===== src/rtl/reaction_timer_pkg.sv =====
// Shared definitions for the reaction timer: state codes and the "no best time yet" value.
package reaction_timer_pkg;

  localparam int STATE_W = 3;

  typedef enum logic [STATE_W-1:0] {
    IDLE   = 3'd0,
    ARM    = 3'd1,
    GO     = 3'd2,
    RESULT = 3'd3,
    FAULT  = 3'd4,
    DONE   = 3'd5
  } state_t;

  // All-ones pattern of the given width, used as the "no valid time" marker.
  function automatic logic [31:0] best_none(input int unsigned width);
    if (width >= 32) return '1;
    return (32'd1 << width) - 32'd1;
  endfunction

endpackage


===== src/rtl/key_press_edge.sv =====
// Falling-edge detector for an active-low, already-synchronised key.
// A held key produces exactly one press pulse.
module key_press_edge (
  input  logic i_clk,
  input  logic i_clear_n,
  input  logic i_key_n,
  output logic o_press
);

  logic r_prev;

  always_ff @(posedge i_clk) begin
    if (!i_clear_n) r_prev <= 1'b1;
    else            r_prev <= i_key_n;
  end

  assign o_press = r_prev & ~i_key_n;

endmodule


===== src/rtl/reaction_timer_fsm.sv =====
// Multi-round reaction timer: random delay, timed stop press, false-start and
// timeout detection, and best-time tracking across ROUNDS rounds.
module reaction_timer_fsm
  import reaction_timer_pkg::*;
#(
  parameter int TIME_W     = 14,
  parameter int DELAY_W    = 12,
  parameter int ROUNDS     = 5,
  parameter int TIMEOUT_MS = 9999
) (
  input  logic                       i_clk,
  input  logic                       i_clear_n,
  input  logic                       i_tick_ms,
  input  logic                       i_start_n,
  input  logic                       i_stop_n,
  input  logic [DELAY_W-1:0]         i_delay_seed,
  output logic [STATE_W-1:0]         o_state,
  output logic                       o_led_go,
  output logic [TIME_W-1:0]          o_elapsed,
  output logic [TIME_W-1:0]          o_best,
  output logic [$clog2(ROUNDS):0]    o_round_idx,
  output logic                       o_false_start,
  output logic                       o_timeout,
  output logic                       o_done
);

  localparam int RIDX_W = $clog2(ROUNDS) + 1;
  localparam logic [TIME_W-1:0] BEST_NONE  = TIME_W'(best_none(TIME_W));
  localparam logic [TIME_W-1:0] TIMEOUT_V  = TIME_W'(TIMEOUT_MS);
  localparam logic [TIME_W-1:0] TIMEOUT_M1 = TIME_W'(TIMEOUT_MS - 1);
  localparam logic [RIDX_W-1:0] LAST_ROUND = RIDX_W'(ROUNDS - 1);

  state_t              r_state, w_state;
  logic [DELAY_W-1:0]  r_delay_cnt, w_delay_cnt;
  logic [TIME_W-1:0]   r_elapsed, w_elapsed;
  logic [TIME_W-1:0]   r_best, w_best;
  logic [RIDX_W-1:0]   r_round_idx, w_round_idx;
  logic                r_false_start, w_false_start;
  logic                r_timeout, w_timeout;
  logic                w_arm;
  logic                w_start;
  logic                w_stop;

  key_press_edge u_start_edge (
    .i_clk     (i_clk),
    .i_clear_n (i_clear_n),
    .i_key_n   (i_start_n),
    .o_press   (w_start)
  );

  key_press_edge u_stop_edge (
    .i_clk     (i_clk),
    .i_clear_n (i_clear_n),
    .i_key_n   (i_stop_n),
    .o_press   (w_stop)
  );

  always_ff @(posedge i_clk) begin
    if (!i_clear_n) r_state <= IDLE;
    else            r_state <= w_state;
  end

  // ARM and GO only listen to stop; every other state only listens to start.
  always_comb begin
    w_state       = r_state;
    w_delay_cnt   = r_delay_cnt;
    w_elapsed     = r_elapsed;
    w_best        = r_best;
    w_round_idx   = r_round_idx;
    w_false_start = r_false_start;
    w_timeout     = r_timeout;
    w_arm         = 1'b0;
    case (r_state)
      IDLE: begin
        if (w_start) begin
          w_arm       = 1'b1;
          w_best      = BEST_NONE;
          w_round_idx = '0;
          w_state     = ARM;
        end
      end
      ARM: begin
        if (w_stop) begin
          w_state       = FAULT;
          w_false_start = 1'b1;
          w_delay_cnt   = '0;
        end else if (i_tick_ms) begin
          if (r_delay_cnt <= DELAY_W'(1)) begin
            w_state     = GO;
            w_elapsed   = '0;
            w_delay_cnt = '0;
          end else begin
            w_delay_cnt = r_delay_cnt - 1'b1;
          end
        end
      end
      GO: begin
        if (w_stop) begin
          w_state = RESULT;
          if (r_elapsed < r_best) w_best = r_elapsed;
        end else if (i_tick_ms) begin
          if (r_elapsed >= TIMEOUT_M1) begin
            w_elapsed = TIMEOUT_V;
            w_timeout = 1'b1;
            w_state   = RESULT;
          end else begin
            w_elapsed = r_elapsed + 1'b1;
          end
        end
      end
      RESULT: begin
        if (w_start) begin
          if (r_round_idx == LAST_ROUND) begin
            w_state = DONE;
          end else begin
            w_round_idx = r_round_idx + 1'b1;
            w_arm       = 1'b1;
            w_state     = ARM;
          end
        end
      end
      FAULT: begin
        if (w_start) begin
          w_arm   = 1'b1;
          w_state = ARM;
        end
      end
      DONE: begin
        if (w_start) w_state = IDLE;
      end
      default: w_state = IDLE;
    endcase

    if (w_arm) begin
      w_delay_cnt   = (i_delay_seed == '0) ? DELAY_W'(1) : i_delay_seed;
      w_false_start = 1'b0;
      w_timeout     = 1'b0;
      w_elapsed     = '0;
    end
  end

  always_ff @(posedge i_clk) begin
    if (!i_clear_n) begin
      r_delay_cnt   <= '0;
      r_elapsed     <= '0;
      r_best        <= BEST_NONE;
      r_round_idx   <= '0;
      r_false_start <= 1'b0;
      r_timeout     <= 1'b0;
    end else begin
      r_delay_cnt   <= w_delay_cnt;
      r_elapsed     <= w_elapsed;
      r_best        <= w_best;
      r_round_idx   <= w_round_idx;
      r_false_start <= w_false_start;
      r_timeout     <= w_timeout;
    end
  end

  assign o_state       = r_state;
  assign o_led_go      = (r_state == GO);
  assign o_done        = (r_state == DONE);
  assign o_elapsed     = r_elapsed;
  assign o_best        = r_best;
  assign o_round_idx   = r_round_idx;
  assign o_false_start = r_false_start;
  assign o_timeout     = r_timeout;

endmodule

===== config.mk =====
export PLATFORM = ihp-sg13g2
export DESIGN_NAME = reaction_timer_fsm
export DESIGN_NICKNAME = d
export VERILOG_FILES = /design/src/rtl/reaction_timer_pkg.sv /design/src/rtl/key_press_edge.sv /design/src/rtl/reaction_timer_fsm.sv
export SDC_FILE = /design/constraint.sdc
export NUM_CORES = 1
export LEC_CHECK = 0
export BUFFER_PORTS_ARGS = -buffer_cell sg13g2_buf_2
export CORE_AREA = 18 18 129 121
export CTS_CLUSTER_DIAMETER = 150
export CTS_CLUSTER_SIZE = 7
export DETAILED_ROUTE_END_ITERATION = 10
export DIE_AREA = 0 0 147 139
export HOLD_SLACK_MARGIN = 0.06
export PLACE_DENSITY = 0.76
export REMOVE_ABC_BUFFERS = 1
export SYNTH_ARGS = -nofsm -noshare
export SYNTH_HDL_FRONTEND = slang
export SYNTH_SLANG_ARGS = --single-unit

===== constraint.sdc =====
create_clock -name i_clk -period 1.3 [get_ports i_clk]
set_input_delay 0.065 -clock i_clk [delete_from_list [all_inputs] [get_ports i_clk]]
set_output_delay 0.065 -clock i_clk [all_outputs]
set_load 0.05 [all_outputs]

# Yosys cells after proc, flatten, opt, wreduce, memory -nomap -nowiden

Index checks and enable logic that the tools add are counted.

Logic and storage cells: 95
Output and inout port bits: 39
Bits in registers: 51

Add/sub/neg operators: 3
$lt $le $gt $ge: 3
Equal/unequal tests: 22
Bitwise logic cells: 6
Multiplexer cells: 36
Reductions and logical operators: 16

Operator list:

| operator              | count |
|---|---|
| $mux 14               | 9 |
| $mux 12               | 6 |
| $pmux 14 s2           | 2 |
| $mux 3                | 10 |
| $pmux 3 s5            | 1 |
| $add 14x1->14 const B | 1 |
| $ge 14x14->1 const B  | 1 |
| $lt 14x14->1          | 1 |
| $le 12x1->1 const B   | 1 |
| $logic_not 12->1      | 1 |
| $mux 4                | 3 |
| $ne 2x1->1 const B    | 6 |
| $ne 2x2->1 const B    | 6 |
| $reduce_and 4->1      | 3 |
| $sub 12x1->12 const B | 1 |
| $ne 3x2->1 const B    | 3 |
| $pmux 4 s2            | 1 |
| $reduce_bool 2->1     | 4 |
| $reduce_and 7->1      | 1 |
| $eq 3x2->1 const B    | 2 |
| $eq 3x3->1 const B    | 2 |
| $reduce_and 6->1      | 1 |
| $add 4x1->4 const B   | 1 |
| $eq 4x3->1 const B    | 1 |
| other kinds (10)      | 18 |

# Depth between registers and ports, before layout

Gate-level depths: netlist of the first run.

Depth after elaboration: 6
Depth in mapped cells: 10

# By module

From an unflattened synthesis of the first run, not the netlist that was laid out.

Cells, all modules: 443
Area, all modules: 6117.9 um^2

By module, submodules not included:

| module             | cells an instance | times used | area each (um^2) |
|---|---|---|---|
| reaction_timer_fsm | 435               | 1          | 5961.9 |
| key_press_edge     | 4                 | 2          | 78.0 |

# Worst setup path after synthesis of the first run

Ideal clock, no wire load.

Path kind: register to register
Start: register r_state[0] (netlist: o_state[0])
End: register r_best[10] (netlist: o_best[10])
Setup time: 0.129 ns
Cell stages (with the launch flop): 8
Buffers on the path: 1
Data required time: 1.171 ns
Arrival time: 1.423 ns
Path slack: -0.252 ns
Period minus slack after synthesis: 1.552 ns
Path through: dfrbpq_1 inv_1 nand2_1 inv_1 nand2_1 nor3_1 buf_1 a22oi_1

Cells in the longest elaborated chain, start to end: 3
Elaborated cells between the ends (all ways): 8
Those cells by class: 4 x eq/ne; 1 x mux; 3 x reduce/logical

RTL lines:

| item                                                      | line                      | text |
|---|---|---|
| start, declared                                           | reaction_timer_fsm.sv:33  | `state_t r_state, w_state;` |
| start signal, assigned                                    | reaction_timer_fsm.sv:60  | `else r_state <= w_state;` |
| $eq 3x2->1 *                                              | -                         |  |
| named net o_led_go                                        | reaction_timer_fsm.sv:18  | `output logic o_led_go,` |
| $ne 2x1->1 (no line) or $reduce_bool 2->1 (tied branches) | -                         |  |
| $reduce_and 4->1 (no line)                                | -                         |  |
| end signal, assigned                                      | reaction_timer_fsm.sv:153 | `r_best <= w_best;` |
| end, declared                                             | reaction_timer_fsm.sv:36  | `logic [TIME_W-1:0] r_best, w_best;` |

The timed path passes the listed nets; every way through them passes the cells marked *.
A chain may end at the register's enable or synchronous reset.

# Final worst setup path of the first run

Start: register r_delay_cnt[6]
End: register r_elapsed[5] (netlist: o_elapsed[5])

Cells in the longest elaborated chain, start to end: 3

RTL lines:

| item                       | line                      | text |
|---|---|---|
| start, declared            | reaction_timer_fsm.sv:34  | `logic [DELAY_W-1:0] r_delay_cnt, w_delay_cnt;` |
| start signal, assigned     | reaction_timer_fsm.sv:151 | `r_delay_cnt <= w_delay_cnt;` |
| $le 12x1->1                | reaction_timer_fsm.sv:88  | `if (r_delay_cnt <= DELAY_W'(1)) begin` |
| $ne 2x2->1 (no line)       | -                         |  |
| $reduce_and 6->1 (no line) | -                         |  |
| end signal, assigned       | reaction_timer_fsm.sv:152 | `r_elapsed <= w_elapsed;` |
| end, declared              | reaction_timer_fsm.sv:35  | `logic [TIME_W-1:0] r_elapsed, w_elapsed;` |

Every way passes these cells.

==> results of run 1 <==
## cells by family (layout without fill, tap and decap cells)
logic type                Yosys count  after routing  synth area share (%)
muxes                               1              1                 0.330
buffers and inverters              58            223                  6.31
and+or+nand+nor                   153            153                  24.9
AOI/OAI and AO/OA                 109            109                  20.5
other                               1             51                 0.132
DFF                                51             51                  45.5
xor gates and xnor gates            9              9                  2.38
## what timing repair did
item,4_1_cts,5_1_grt
setup buffers,9,4
hold buffers,11,1
gates resized for setup,8,49
endpoints found under the hold margin,9,1
pin swaps,8,30
endpoints found under the setup margin,25,42
## worst register-to-register path, stage delays in order, from the launching register on
cell and delay (ns):
sg13g2_dfrbpq_2 0.20, sg13g2_nor4_2 0.16, sg13g2_nand3_1 0.16, sg13g2_a221oi_1 0.22, sg13g2_and3_2 0.21, sg13g2_buf_1 0.09
sg13g2_nand2_2 0.06, sg13g2_xnor2_1 0.11, sg13g2_nor2_1 0.06
## report_power, final
| group | total [mW] | internal, mW | switching (mW) |
|---|---|---|---|
| combinational | 0.473 | 0.206 | 0.267 |
| sequential | 2.13 | 2.11 | 0.0225 |
| clock | 0.624 | 0.267 | 0.356 |
| total | 3.23 | 2.59 | 0.645 |
## per-layer routing
layer | vias up | GRT usage, % | wire (um)
Metal3 | 98 | 11.7 | 4990
Metal1 | 1761 | - | -
Metal5 | - | 0 | 0
Metal2 | 1515 | 23.4 | 7060
Metal4 | 0 | 0 | 616
## worst paths after layout
kind,start,end,slack [ns],depth (start not counted)
setup reg to reg,r_delay_cnt[6]$_SDFFE_PN0P_,o_elapsed[5]$_SDFFE_PP0P_,-0.10,8
hold / removal,i_delay_seed[5],r_delay_cnt[5]$_SDFFE_PN0P_,0.07,3
setup / recovery,r_delay_cnt[6]$_SDFFE_PN0P_,o_elapsed[5]$_SDFFE_PP0P_,-0.10,8
hold reg to reg,o_false_start$_SDFFE_PP0P_,o_false_start$_SDFFE_PP0P_,0.29,2
## flip-flops by register name (all words and copies together), names as in the netlist
name and cells:
o_best 14, o_elapsed 14, o_false_start 1, o_round_idx 4, o_state 3, o_timeout 1, r_delay_cnt 12, u_start_edge.r_prev 1
u_stop_edge.r_prev 1
## synth_stat cells (all sizes together)
cell,n,share of area [%]
dfrbpq,51,45
nor2,49,6.5
inv,44,4.4
o21ai,40,6.6
a22oi,30,5.9
nand2,26,3.4
a21oi,22,3.6
buf,14,1.9
nor3,13,2.3
nor2b,12,2.0
a221oi,11,2.9
nand2b,11,1.9
nand3,11,1.8
nor4,10,2.6
xnor2,8,2.1
a21o,6,1.4
and2,6,0.99
nand4,5,0.99
and4,4,1.1
and3,3,0.69
or3,2,0.46
mux2,1,0.33
nand3b,1,0.23
tiehi,1,0.13
xor2,1,0.26
## area by class of cell
cell class	instances	area share, %
clock buffer	9	1.71
clock inverter	5	0.357
inverter	44	3.16
multi-input combinational	272	35.8
sequential	51	33.0
tie	51	4.85
timing repair buffer	165	21.1
==> summary.log, run 1 <==
INFO  place          preCtsSetupSlack=-0.134ns
INFO  job            drv_cap=0
INFO  floorplan      die_w=147um
INFO  clock_network  cts-root-to-sink-buffers=2
INFO  setup_path     critical_path_buf_inv_count=1
INFO  yosys          synthesized_area_per_cell=14.4squm
INFO  clock_network  numClockSinks=51
INFO  floorplan      die_footprint=20400squm
INFO  setup_path     cp_max_fo=4
INFO  global_routing number_of_global_route_vias_before_repair=3288
INFO  timing         finalCritPeriodShare=108%
INFO  setup_path     critPathKind=register to register
INFO  drt            1st_pass_router_iterations=4
INFO  cells_and_area layout.cells.non_filler=597
INFO  timing         max-slew-margin-rel=92.4%
INFO  floorplan      num_io_pins=56
INFO  cells_and_area most_frequent_cells_in_the_layout=74 x sg13g2_buf_1, 66 x sg13g2_buf_2, 51 x sg13g2_tiehi, 48 x sg13g2_inv_1, 46 x sg13g2_nor2_1
INFO  floorplan      fp-row-count=27
INFO  clock_network  cts_root_buf=sg13g2_buf_4
INFO  yosys          ys_types=30
INFO  yosys          yosys_warnings=1
INFO  cells_and_area multi_input_combinational_cell_area=2730squm
INFO  floorplan      design.core.area=11300squm
INFO  cells_and_area seqCellArea=2520squm
INFO  drt            post_drt_via_cell_ratio=5.65
INFO  outcome        failed_checks=setup timing
INFO  timing         final.hold.worst_slack=0.0745ns
INFO  cells_and_area num-fill-cells=589
INFO  timing         report.final.setup_viol=20
INFO  drt            drt-total-wl=12700um
INFO  global_routing maximum_number_of_pins_on_one_net_before_global_route_repair=9
INFO  cells_and_area final_common_cell=sg13g2_buf_1
INFO  timing         finalClockSkew=0.00483ns
INFO  cells_and_area areaGrowthSynthToFinish=38.9%
INFO  global_routing antenna_violations_before_repair=0
INFO  timing         slew_violations=0
INFO  floorplan      die-height=139um
INFO  timing         tns=-0.766ns
INFO  timing         number_of_max_fanout_violations_in_the_final_report=0
INFO  clock_network  clock_tree_from_tritoncts=done
INFO  place          dp_hpwl=9510um
INFO  setup_path     cp_cell_sequence=nor4_2 -> nand3_1 -> a221oi_1 -> and3_2 -> buf_1 -> nand2_2 -> xnor2_1 -> nor2_1
INFO  timing         report.final.hold_viol_count=0
INFO  pwr            power.leakage=266nW
INFO  yosys          synth_seq_cells=51
INFO  global_routing grt.total_usage=8.40%
INFO  pwr            pwr_per_cell_area=423nW/um^2
INFO  floorplan      effective_utilization_at_floorplan=48.8%
INFO  outcome        status=complete, but fails checks
INFO  setup_path     critPathSlowestCell=sg13g2_a221oi_1
INFO  timing         grt_setup_unrepaired=true
INFO  setup_path     crit_arrival=1.51ns
INFO  setup_path     crit_path_launch_type=register
INFO  setup_path     cp_peak_stage_delay=0.22ns
INFO  setup_path     critPathTopFamily=simple AND/OR/NAND/NOR gates
INFO  timing         worst_max_slew_pin_slew=0.190ns
INFO  clock_network  clk_pin_slew_worst_paths=0.05ns
INFO  clock_network  insertion_delay=0.23ns
INFO  global_routing globalRouteOverflowTotal=0
INFO  yosys          postSynthCellCount=382
INFO  cells_and_area antenna-diode-count=0
INFO  setup_path     worstSetupEndpointType=register
INFO  floorplan      tapcell.inserted=0
INFO  timing         clock.fmax=714MHz
INFO  pwr            ir_drop=5490uV
INFO  place          dp.cells=558
INFO  drt            wl_per_cell=21.2um
INFO  drt            final_antenna_net_count=0
INFO  place          numPortBuffers=55
INFO  cells_and_area post_layout_util=67.7%
INFO  cells_and_area nets=611
INFO  cells_and_area drive_above_1_share=21.1%
INFO  drt            vias=3374
INFO  timing         fin_ws=-0.101ns
INFO  timing         period_needed=1.40ns
INFO  clock_network  htree_num_levels=3
INFO  pwr            total_power=3.23mW
INFO  setup_path     cp.required=1.41ns
INFO  global_routing grt_first_pass_wirelength=20000um
INFO  yosys          post_synth_instance_area=5490squm
INFO  place          placed_area=6920squm
INFO  place          place_congestion=0.497
INFO  drt            dr.first_iter.drc_count=240
INFO  drt            drcViolationCount=0
INFO  clock_network  clock_buffers_created_by_tritoncts=9
INFO  hold_path      hold_path.class=input port to register
INFO  yosys          synth_sequential_area_ratio=45.5%
INFO  cells_and_area fin_area=7630squm
No activity file was read; power rests on OpenSTA's default activity.
==> inputs of run 2 (changes only) <==
ABC_AREA = 1   (was not set)
CORE_AREA = 18 18 123 126   (was 18 18 129 121)
DIE_AREA = 0 0 141 144   (was 0 0 147 139)
PLACE_DENSITY = 0.78   (was 0.76)
==> run 2 against run 1 <==
The run still ends with setup timing unresolved. Critical path depth is 12 higher. Combinational power grew to 6.0 times the previous value. Sequential share of layout area is 2.1 points lower. First-iteration DRC count is 36% higher. Die area is 0.63% lower.
==> summary.log, run 2 <==
INFO  drt            dr.first_iter.drc_count=327 [+36%]
INFO  floorplan      die_footprint=20300squm [-0.63%]
INFO  clock_network  clock_tree_from_tritoncts=done
INFO  clock_network  htree_num_levels=3 [unchanged]
INFO  hold_path      hold_path.class=input port to register
INFO  pwr            clock_power_share=10.0% [-9.3 points]
INFO  place          numPortBuffers=55 [unchanged]
INFO  job            drv_cap=0 [unchanged]
INFO  drt            wl_per_cell=21.5um [+1.0%]
INFO  timing         finalClockSkew=0.00712ns [+0.00229 ns]
INFO  floorplan      design.core.area=11100squm [-1.7%]
INFO  pwr            ir_drop=9910uV [+80%]
INFO  clock_network  insertion_delay=0.23ns [about the same]
INFO  cells_and_area nets=676 [+11%]
INFO  setup_path     cp_peak_stage_delay=0.21ns [about the same]
INFO  drt            metal4RoutedLength=909um [+48%]
INFO  yosys          synthesized_area_per_cell=13.8squm [-4.3%]
INFO  yosys          yosys_most_used_dff=sg13g2_dfrbpq_1
INFO  setup_path     crit_arrival=1.57ns [+0.06 ns]
INFO  floorplan      die-height=144um [+3.6%]
INFO  timing         max-slew-margin-rel=92.6% [+0.14 points]
INFO  cells_and_area most_frequent_cells_in_the_layout=103 x sg13g2_buf_1, 77 x sg13g2_buf_2, 51 x sg13g2_tiehi, 49 x sg13g2_nand2_1
INFO  timing         worst_max_slew_pin_slew=0.186ns [-0.00358 ns]
INFO  yosys          synth_sequential_area_ratio=44.5% [-1.0 points]
INFO  timing         number_of_max_fanout_violations_in_the_final_report=0 [unchanged]
INFO  global_routing number_of_global_route_vias_before_repair=3343 [+1.7%]
INFO  clock_network  cts_root_buf=sg13g2_buf_4
INFO  global_routing grt_first_pass_wirelength=20800um [+3.6%]
INFO  global_routing antenna_violations_before_repair=0 [unchanged]
INFO  pwr            total_power=6.23mW [+93%]
INFO  drt            vias=3600 [+6.7%]
INFO  place          preCtsSetupSlack=-0.107ns [+0.0276 ns]
INFO  setup_path     cp_max_fo=8 [+4]
INFO  yosys          ys_types=30 [unchanged]
INFO  outcome        status=complete, but fails checks
INFO  drt            wire_length_on_metal2=7710um [+9.2%]
INFO  drt            drcViolationCount=0 [unchanged]
INFO  pwr            swShare=36.2% [+16 points]
INFO  clock_network  numClockSinks=51 [unchanged]
INFO  floorplan      num_io_pins=56 [unchanged]
INFO  drt            drt-total-wl=14200um [+12%]
INFO  yosys          postSynthCellCount=408 [+6.8%]
INFO  yosys          netlist_top_cells_area=sg13g2_dfrbpq_1 44%, sg13g2_nand2_1 9.0%, sg13g2_nand3_1 5.2%
INFO  setup_path     critPathTopFamily=simple AND/OR/NAND/NOR gates
INFO  timing         grt_setup_unrepaired=true
INFO  clock_network  clock_buffers_created_by_tritoncts=9 [unchanged]
INFO  pwr            p_sw=2.26mW [+250%]
INFO  setup_path     critPathSlowestCell=sg13g2_dfrbpq_2
INFO  yosys          synthMostInstantiatedCell=sg13g2_nand2_1
INFO  cells_and_area drive_above_1_share=31.1% [+10 points]
INFO  global_routing globalRouteOverflowTotal=0 [unchanged]
INFO  setup_path     critical_path_buf_inv_count=3 [+2]
INFO  yosys          synth_seq_cells=51 [unchanged]
INFO  place          place_congestion=0.491 [-1.2%]
INFO  drt            post_drt_via_cell_ratio=5.44 [-3.8%]
INFO  cells_and_area final_common_cell=sg13g2_buf_1
INFO  yosys          synth.top_cell.area_share=44.5% [-1.0 points]
INFO  yosys          yosys_warnings=1 [unchanged]
INFO  clock_network  clk_pin_slew_worst_paths=0.05ns [about the same]
INFO  yosys          yosys.area.top_type=sg13g2_dfrbpq_1
INFO  drt            metal3WireLength=5540um [+11%]
INFO  place          dp_hpwl=10100um [+6.1%]
INFO  setup_path     path_common_cell=sg13g2_nand2_2
INFO  setup_path     crit_path_launch_type=register
INFO  cells_and_area antenna-diode-count=0 [unchanged]
INFO  pwr            combinationalPowerShare=46.0% [+31 points]
INFO  timing         report.final.setup_viol=25 [+25%]
INFO  drt            1st_pass_router_iterations=4 [unchanged]
INFO  global_routing maximum_number_of_pins_on_one_net_before_global_route_repair=9 [unchanged]
INFO  global_routing grt.total_usage=8.91% [+0.51 points]
INFO  timing         finalCritPeriodShare=113% [+5.3 points]
INFO  drt            final_antenna_net_count=0 [unchanged]
INFO  floorplan      fp-row-count=28 [+3.7%]
INFO  floorplan      tapcell.inserted=0 [unchanged]
INFO  outcome        failed_checks=setup timing
INFO  timing         report.final.hold_viol_count=0 [unchanged]
INFO  clock_network  cts-root-to-sink-buffers=2 [unchanged]
INFO  setup_path     cp_cell_sequence=inv_2 -> nor2_2 -> inv_2 -> a21oi_2 -> nand2_2 -> nand2_2 -> nand2_2 -> nand2_2 -> nand2_2 -> nand2_2 -> nand2_2 -> nand2_2 -> nand2_2 -> nand2_2 -> nand2_2 -> nand2_2 -> nand2_2 -> buf_8 -> nand2_2 -> nand3_1
INFO  drt            route.top_layer_used=Metal5
INFO  yosys          synth_top_cells_by_count=70 x sg13g2_nand2_1, 51 x sg13g2_dfrbpq_1, 45 x sg13g2_inv_1
INFO  timing         fin_ws=-0.170ns [-0.0684 ns]
INFO  pwr            p_int=3.97mW [+54%]
INFO  timing         clock.fmax=680MHz [-4.7%]
INFO  floorplan      die_w=141um [-4.1%]
INFO  pwr            pwr_per_cell_area=764nW/um^2 [+80%]
INFO  timing         slew_violations=0 [unchanged]
INFO  yosys          post_synth_instance_area=5620squm [+2.2%]
INFO  setup_path     worstSetupEndpointType=register
INFO  timing         period_needed=1.47ns [+0.0684 ns]
INFO  floorplan      effective_utilization_at_floorplan=50.7% [+2.0 points]
INFO  setup_path     critPathKind=register to register
INFO  cells_and_area post_layout_util=73.7% [+6.0 points]
INFO  cells_and_area areaGrowthSynthToFinish=45.3%
INFO  pwr            seq_power_share=44.0% [-22 points]
INFO  pwr            power.leakage=234nW [-12%]
INFO  setup_path     cp.required=1.40ns [about the same]
run 2: worst reg2reg max path: stages, from the launching register on:
cell and delay, ns:
sg13g2_dfrbpq_2 0.21, sg13g2_inv_2 0.03, sg13g2_nor2_2 0.09, sg13g2_inv_2 0.04, sg13g2_a21oi_2 0.07, sg13g2_nand2_2 0.06
sg13g2_nand2_2 0.03, sg13g2_nand2_2 0.05, sg13g2_nand2_2 0.04, sg13g2_nand2_2 0.05, sg13g2_nand2_2 0.04, sg13g2_nand2_2 0.05
sg13g2_nand2_2 0.04, sg13g2_nand2_2 0.05, sg13g2_nand2_2 0.04, sg13g2_nand2_2 0.05, sg13g2_nand2_2 0.06, sg13g2_nand2_2 0.10
sg13g2_buf_8 0.12, sg13g2_nand2_2 0.03, sg13g2_nand3_1 0.08
run 2: worst paths after layout:
| check | startpoint | end | slack, ns | cells past startpoint |
|---|---|---|---|---|
| worst min-delay path | i_delay_seed[1] | r_delay_cnt[1]$_SDFFE_PN0P_ | 0.08 | 4 |
| worst max-delay path | o_best[3]$_SDFFE_PN1P_ | o_best[3]$_SDFFE_PN1P_ | -0.17 | 20 |
| worst max register to register | o_best[3]$_SDFFE_PN1P_ | o_best[3]$_SDFFE_PN1P_ | -0.17 | 20 |
| worst min register to register | o_timeout$_SDFFE_PP0P_ | o_timeout$_SDFFE_PP0P_ | 0.31 | 2 |
run 2: cell families (layout without fill, tap and decap cells):
| group | count (synthesis) | count (layout) | share of synthesized area, % |
|---|---|---|---|
| AO/OA/AOI/OAI | 72 | 72 | 13.0 |
| XOR/XNOR | 12 | 12 | 3.10 |
| buffers and inverters | 61 | 265 | 7.07 |
| flip-flops | 51 | 51 | 44.5 |
| other | 1 | 51 | 0.129 |
| AND/OR/NAND/NOR | 211 | 211 | 32.2 |
run 2: cell type report:
| class | count | area [sq um] |
|---|---|---|
| multi-input combinational | 295 | 2940 |
| fill | 533 | 2910 |
| sequential | 51 | 2520 |
| timing repair buffer | 199 | 1830 |
| tie | 51 | 370 |
| inverter | 52 | 332 |
| clock buffer | 9 | 131 |
| clock inverter | 5 | 27.2 |
run 2: power by group through the flow:
stage | registers, mW | logic, mW | clock network [mW]
floorplan | 3.14 | 1.10 | 0
global placement | 2.72 | 2.31 | 0
detailed placement | 2.73 | 2.36 | 0
CTS | 2.72 | 2.50 | 0.648
global route | 2.77 | 3.11 | 0.715
finish | 2.74 | 2.86 | 0.626
run 2: stage by stage:
| step | setup TNS [ns] | hold WS [ns] | instances | instance area (sq um) |
|---|---|---|---|---|
| after floorplan | -6.21 | 0.134 | 449 | 5890 |
| after global placement | -0.398 | 0.236 | 596 | 7110 |
| after detailed placement | -1.41 | 0.240 | 596 | 7110 |
| after CTS | -1.14 | 0.0649 | 626 | 7600 |
| after global routing | -5.35 | 0.0713 | 662 | 8160 |
| final | -2.48 | 0.0849 | 662 | 8160 |
run 2: timing repair:
| item | 4_1_cts | 5_1_grt |
|---|---|---|
| hold endpoints to repair | 8 | 1 |
| setup buffers | 10 | 40 |
| setup endpoints to repair | 24 | 47 |
| hold buffers | 6 | 1 |
| pin swaps | 11 | 37 |
| gates resized for setup | 31 | 75 |
run 2: per-layer routing:
layer	up-vias	global-route usage [%]
Metal5	-	0
Metal4	2	0.156
Metal3	152	12.8
Metal2	1600	23.9
Metal1	1846	-
